==> src/rtl/if_id_hazard_ctrl.sv <==
// IF/ID and PC sequencing controller: load-use stalls, ID jumps, EX taken branches, imem wait.
// Optional performance counters are enabled with the IF_ID_PERF_CNT_EN macro.
module if_id_hazard_ctrl #(
  parameter int unsigned REG_ADDR_W   = 5,
  parameter int unsigned FLUSH_CYCLES = 1
`ifdef IF_ID_PERF_CNT_EN
  ,
  parameter int unsigned CNT_W        = 16
`endif
) (
  input  logic                  clock,
  input  logic                  reset_n,
  input  logic [REG_ADDR_W-1:0] id_rs,
  input  logic [REG_ADDR_W-1:0] id_rt,
  input  logic                  id_uses_rt,
  input  logic                  id_jump,
  input  logic                  idex_mem_read,
  input  logic [REG_ADDR_W-1:0] idex_rt,
  input  logic                  ex_branch_taken,
  input  logic                  imem_ready,
  output logic                  pc_write,
  output logic                  ifid_write,
  output logic                  ifid_flush,
  output logic                  idex_bubble,
`ifdef IF_ID_PERF_CNT_EN
  output logic [CNT_W-1:0]      stall_cnt,
  output logic [CNT_W-1:0]      flush_cnt,
`endif
  output logic [1:0]            ctrl_state
);

  typedef enum logic [1:0] {
    StRun      = 2'd0,
    StFlush    = 2'd1,
    StImemWait = 2'd2
  } state_e;

  state_e     state_q, state_d;
  logic [3:0] cnt_q, cnt_d;
  logic       load_use;

  assign load_use = idex_mem_read && (idex_rt != '0) &&
                    ((idex_rt == id_rs) || (id_uses_rt && (idex_rt == id_rt)));

  always_comb begin
    state_d     = state_q;
    cnt_d       = cnt_q;
    pc_write    = 1'b1;
    ifid_write  = 1'b1;
    ifid_flush  = 1'b0;
    idex_bubble = 1'b0;
    if (!reset_n) begin
      pc_write    = 1'b0;
      ifid_write  = 1'b0;
      ifid_flush  = 1'b1;
      idex_bubble = 1'b1;
    end else if (ex_branch_taken) begin
      ifid_flush  = 1'b1;
      idex_bubble = 1'b1;
      if (FLUSH_CYCLES > 1) begin
        state_d = StFlush;
        cnt_d   = 4'(FLUSH_CYCLES - 1);
      end else begin
        state_d = StRun;
        cnt_d   = 4'd0;
      end
    end else begin
      case (state_q)
        StFlush: begin
          // ID holds a NOP here, so load-use and jump are don't-cares
          ifid_flush = 1'b1;
          if (cnt_q <= 4'd1) begin
            state_d = StRun;
            cnt_d   = 4'd0;
          end else begin
            cnt_d = cnt_q - 4'd1;
          end
        end
        default: begin
          if (load_use) begin
            pc_write    = 1'b0;
            ifid_write  = 1'b0;
            idex_bubble = 1'b1;
            state_d     = StRun;
          end else if (id_jump) begin
            ifid_flush = 1'b1;
            state_d    = StRun;
          end else if (!imem_ready) begin
            pc_write   = 1'b0;
            ifid_flush = 1'b1;
            state_d    = StImemWait;
          end else begin
            state_d = StRun;
          end
        end
      endcase
    end
  end

  always_ff @(posedge clock or negedge reset_n) begin
    if (!reset_n) begin
      state_q <= StRun;
      cnt_q   <= 4'd0;
    end else begin
      state_q <= state_d;
      cnt_q   <= cnt_d;
    end
  end

  assign ctrl_state = state_q;

`ifdef IF_ID_PERF_CNT_EN
  logic [CNT_W-1:0] stall_cnt_q, stall_cnt_d;
  logic [CNT_W-1:0] flush_cnt_q, flush_cnt_d;

  // Saturating counters: hold at all-ones instead of wrapping
  always_comb begin
    stall_cnt_d = stall_cnt_q;
    flush_cnt_d = flush_cnt_q;
    if (!pc_write && (stall_cnt_q != '1)) stall_cnt_d = stall_cnt_q + 1'b1;
    if (ifid_flush && (flush_cnt_q != '1)) flush_cnt_d = flush_cnt_q + 1'b1;
  end

  always_ff @(posedge clock or negedge reset_n) begin
    if (!reset_n) begin
      stall_cnt_q <= '0;
      flush_cnt_q <= '0;
    end else begin
      stall_cnt_q <= stall_cnt_d;
      flush_cnt_q <= flush_cnt_d;
    end
  end

  assign stall_cnt = stall_cnt_q;
  assign flush_cnt = flush_cnt_q;
`endif

endmodule

==> config.mk <==
export PLATFORM = ihp-sg13g2
export DESIGN_NAME = if_id_hazard_ctrl
export DESIGN_NICKNAME = d
export VERILOG_FILES = /design/src/rtl/if_id_hazard_ctrl.sv
export SDC_FILE = /design/constraint.sdc
export NUM_CORES = 1
export LEC_CHECK = 0
export BUFFER_PORTS_ARGS = -buffer_cell sg13g2_buf_1
export CAP_MARGIN = 20
export CORE_AREA = 25 25 88 91
export CTS_BUF_LIST = sg13g2_buf_4
export CTS_CLUSTER_SIZE = 5
export DETAILED_ROUTE_END_ITERATION = 16
export DIE_AREA = 0 0 113 116
export PLACE_DENSITY = 0.35
export SLEW_MARGIN = 20
export SYNTH_ARGS = -nofsm -noshare
export SYNTH_HDL_FRONTEND = slang
export SYNTH_SLANG_ARGS = --single-unit
export TNS_END_PERCENT = 10
==> constraint.sdc <==
create_clock -name clock -period 2.5 [get_ports clock]
set_clock_uncertainty 0.15 [all_clocks]
set_input_delay 0.375 -clock clock [delete_from_list [all_inputs] [get_ports clock]]
set_output_delay 0.375 -clock clock [all_outputs]
set_load 0.005 [all_outputs]
==> run metrics, run 1 <==
power per cell area=89.6 mW/mm²; WL final=1.58 mm; RSZ-0062 raised after global routing=no; Hold Crit Class=reg -> reg; total grt overflow=0; Die ar.=0.0131 mm²; # hold bufs at CTS=0; Die Wd=113 µm; final net count=83; global placer's final weighted congestion=0.510; final hold vios=0; Synth area leaders=xor2_1 (33%), dfrbpq_1 (12%), o21ai_1 (11%); Max Cap Viol=0; Layout Utilization=0.144; DRT Pass-1 Iters=2; worst-margin pin slew=0.198 ns; first-pass GRT wire length=2.24 mm; clock latency on the worst-skew pair=0 ns; vias per cell=4.51; Rows=17; filler cell count=324; post-synth top area cell=xor2_1; Leak Pwr=210 nW; Worst setup SP type=primary input; Critical Path Fanout Max=3; Top FF cell, synth=dfrbpq_1; max reg flops=1; number of global-route vias before repair=322; Ys Warns=1; wire per inst=26.8 µm; Fin Hold WS=0.129 ns; WP data arrival=1.20 ns; Final Critical Period=1.72 ns; switching power=0.0142 mW; period utilization=0.689; Gate power share=0.549; Reg power frac=0.447; global-route usage over all layers=0.0159; port bufs=26; Synth top area share=0.329; CP Capture Type=output port; initial antenna violation count=0; commonest cells in the netlist=xor2_1 (9), o21ai_1 (5); CP top delay family=simple AND/OR/NAND/NOR gates; post-cts resize count=0; Slew HR=0.921; Starting Density=0.0991; status=complete, no violations; Setup Buffers After CTS=0; FF+latch count, synth=1; Most common cell on crit path=buf_1; overall power=0.0519 mW; syn_area_per_cell=11.7 µm²; post-route antenna net violation count=0; Antenna Cells=0; Layout area overhead=45.7%; sequential area share after synthesis=0.123; Setup TNS Final=0 ns; # Taps=0; crit path buf inv count=2; Mapped Nets=56; die height=116 µm; dominant cell by count in the synthesized netlist=xor2_1; sequential power=0.0232 mW; pins over their fanout limit=0; synthesized cell area=397 µm²; DRC Markers=0; Yosys cell types=18; fmax=0.581 GHz; Worst-path clk slew=0 ns; largest net degree at the start of global routing=5; routed via count=266; Net Sw Frac=0.273; CP Cell Sequence=buf_1, xor2_1, nor4_1, a22oi_1, nor2_2, o21ai_1, buf_1; num ports=28; fraction of layout cells with a size suffix above 1=0.0169; worst vdd ir=115 µV; Setup Viol. Count Final=0; kind of critical path=in -> out; CP required=1.98 ns; synthesized instance count=34; Top power group=combinational cells; core area=0.00401 mm²; slowest stage delay, CP=0.20 ns; Worst path slowest cell=nor4_1; Max Slew Vio Count=0; P_comb=0.0285 mW; Initial DRC Count=3; internal power=0.0375 mW
area by class of cell:
type                       instances  area, µm²  area share
timing repair buffer              26        189       0.326
multi-input combinational         29        323       0.558
tie                                1       7.26      0.0125
sequential                         1       49.0      0.0846
inverter                           2       10.9      0.0188
worst min-delay path, cell delays in order (launching register included):
cell and delay (ns):
dfrbpq_1 0.16, nand2_1 0.04, o21ai_1 0.04
kinds of logic (layout without fill, tap and decap cells):
family,Yosys count,after routing,share of synthesized area
AOI/OAI and AO/OA,8,8,0.187
other,1,1,0.0183
buffers and inverters,3,28,0.0457
xor gates and xnor gates,10,10,0.365
and+or+nand+nor,11,11,0.260
DFF,1,1,0.123
cells in the final DEF, fill, tap and decap left out, types with 2 or more instances in the layout:
cell	synthesis	routed
a21oi_1	2	2
nor2_1	2	2
xor2_1	9	9
o21ai_1	5	5
inv_1	2	2
buf_1	1	26
nor3_1	2	2
power by group through the flow:
stage	sequential (mW)	combinational, mW	clock (mW)
2_1_floorplan	0.0232	0.0140	0
3_3_place_gp	0.0232	0.0289	0
3_5_place_dp	0.0232	0.0290	0
4_1_cts	0.0232	0.0291	0
5_1_grt	0.0233	0.0330	0
stage by stage:
step,instance area [µm²],instances,worst slack [ns]
CTS,579,59,0.749
global route,579,59,0.620
global placement,579,59,0.775
floorplan,397,34,1.07
finish,579,59,0.778
detailed placement,579,59,0.753
worst paths after layout:
kind	endpoint	startpoint	cells past startpoint	slack (ns)
max	ifid_flush	idex_rt[3]	7	0.78
min reg2reg	ctrl_state[1]	ctrl_state[1]	2	0.13
max reg2reg	ctrl_state[1]	ctrl_state[1]	2	1.96
min in group asynchronous	ctrl_state[1]	reset_n	1	0.42
min	ctrl_state[1]	ctrl_state[1]	2	0.13
max in group asynchronous	ctrl_state[1]	reset_n	1	1.76
per-layer routing:
layer | wire length (µm) | GRT usage
Metal5 | 0 | 0
Metal3 | 791 | 0.0288
Metal4 | 0 | 0
Metal2 | 790 | 0.0352
No activity file was read; power rests on OpenSTA's default activity.
==> run 2: changes to the inputs <==
==> constraint.sdc (replaced) <==
create_clock -name clock -period 1.6 [get_ports clock]
set_clock_uncertainty 0.15 [all_clocks]
set_input_delay 0.24 -clock clock [delete_from_list [all_inputs] [get_ports clock]]
set_output_delay 0.24 -clock clock [all_outputs]
set_load 0.005 [all_outputs]
==> run metrics, run 2 (same netlist as run 1, synthesis figures left out) <==
Setup Viol. Count Final=0; pre-CTS setup slack=0.133 ns; Register-to-Register Path Depth=2; total grt overflow=0; max reg flops=1; slowest stage delay, CP=0.22 ns; final setup margin=0.173 ns; clock latency on the worst-skew pair=0 ns; Die Wd=113 µm; fraction of layout cells with a size suffix above 1=0.0169; DRC Markers=0; Starting Density=0.0991; Setup TNS Final=0 ns; post-route antenna net violation count=0; Max Cap Viol=0; Slew HR=0.919; Antenna Cells=0; CP Cell Sequence=buf_1, or4_1, o21ai_1, nor2_2, o21ai_1, buf_1; Die ar.=0.0131 mm²; crit path buf inv count=2; hold path start=ctrl_state[1]; CP required=1.21 ns; sequential power=0.0363 mW; core area=0.00401 mm²; Hold Crit Class=reg -> reg; WL final=1.59 mm; Critical R2R Capture=ctrl_state[1]; fmax=0.701 GHz; largest net degree at the start of global routing=5; reg2reg setup slack=1.07 ns; worst vdd ir=204 µV; dpl hpwl=1.56 mm; # Taps=0; Worst path slowest cell=or4_1; final hold vios=0; power per cell area=139 mW/mm²; status=complete, no violations; internal power=0.0586 mW; Critical Path Fanout Max=3; number of global-route vias before repair=319; Top power group=combinational cells; post-cts resize count=0; die height=116 µm; # hold bufs at CTS=0; Leak Pwr=211 nW; final net count=83; period utilization=0.892; Final Critical Period=1.43 ns; pins over their fanout limit=0; Setup Buffers After CTS=0; Critical path origin=idex_rt[4]; Layout area overhead=45.7%; Gate power share=0.547; Reg power frac=0.450; switching power=0.0218 mW; CP Capture Type=output port; Max Slew Vio Count=0; WP data arrival=1.04 ns; Initial DRC Count=3; global placer's final weighted congestion=0.505; vias per cell=4.61; most common cell after layout, fill and taps aside=buf_1; port bufs=26; Worst setup SP type=primary input; Rows=17; global-route usage over all layers=0.0160; Fin Hold WS=0.127 ns; P_comb=0.0441 mW; initial antenna violation count=0; routed via count=272; wire per inst=26.9 µm; DRT Pass-1 Iters=3; num ports=28; first-pass GRT wire length=2.25 mm; CP top delay family=simple AND/OR/NAND/NOR gates; kind of critical path=in -> out; RSZ-0062 raised after global routing=no; most frequent cells in the layout=buf_1 (26), xor2_1 (9), o21ai_1 (5); hold-critical path endpoint=ctrl_state[1]; Worst-path clk slew=0 ns; Hold Path Depth=2; r2r startpoint=ctrl_state[1]; Layout Utilization=0.144; Net Sw Frac=0.270; worst-margin pin slew=0.202 ns
[run 2: cell counts in the layout (fill, tap and decap cells not counted)]
Identical to the previous run, type by type.
[run 2: final cells by class]
type                            instances  area (µm²)
Fill cell                             321        3430
Multi-Input combinational cell         29         323
Tie cell                                1        7.26
Sequential cell                         1        49.0
Inverter                                2        10.9
Timing Repair Buffer                   26         189
[run 2: power by group through the flow]
stage	sequential [mW]	clock (mW)	combinational [mW]
5_1_grt	0.0365	0	0.0513
2_1_floorplan	0.0363	0	0.0219
4_1_cts	0.0363	0	0.0454
3_5_place_dp	0.0363	0	0.0452
3_3_place_gp	0.0363	0	0.0454
[run 2: stage by stage]
step / cells / instance area, µm² / power, mW
after floorplan: 34 / 397 / 0.0583
after global placement: 59 / 579 / 0.0817
after detailed placement: 59 / 579 / 0.0816
after CTS: 59 / 579 / 0.0817
after global routing: 59 / 579 / 0.0878
final: 59 / 579 / 0.0806
[run 2: worst max path at each step]
stage / endpoint / slack, ns / depth (start not counted)
floorplan: ifid_flush / 0.44 / 4
global placement: ifid_flush / 0.11 / 6
detailed placement: ifid_flush / 0.13 / 6
CTS: ifid_flush / 0.13 / 6
global route: ifid_flush / 0.01 / 7
finish: ifid_flush / 0.17 / 6
[run 2: routing by layer]
layer	up-vias	global-route usage	wire (µm)
Metal4	0	0	0
Metal3	0	0.0286	778
Metal1	166	-	-
Metal5	-	0	0
Metal2	106	0.0359	808
[run 2: worst min-delay path: cells and delay by family (launching register included)]
kind / cells / cell delay (ns)
compound gates: 1 / 0.04
simple gates: 1 / 0.04
flops: 1 / 0.16
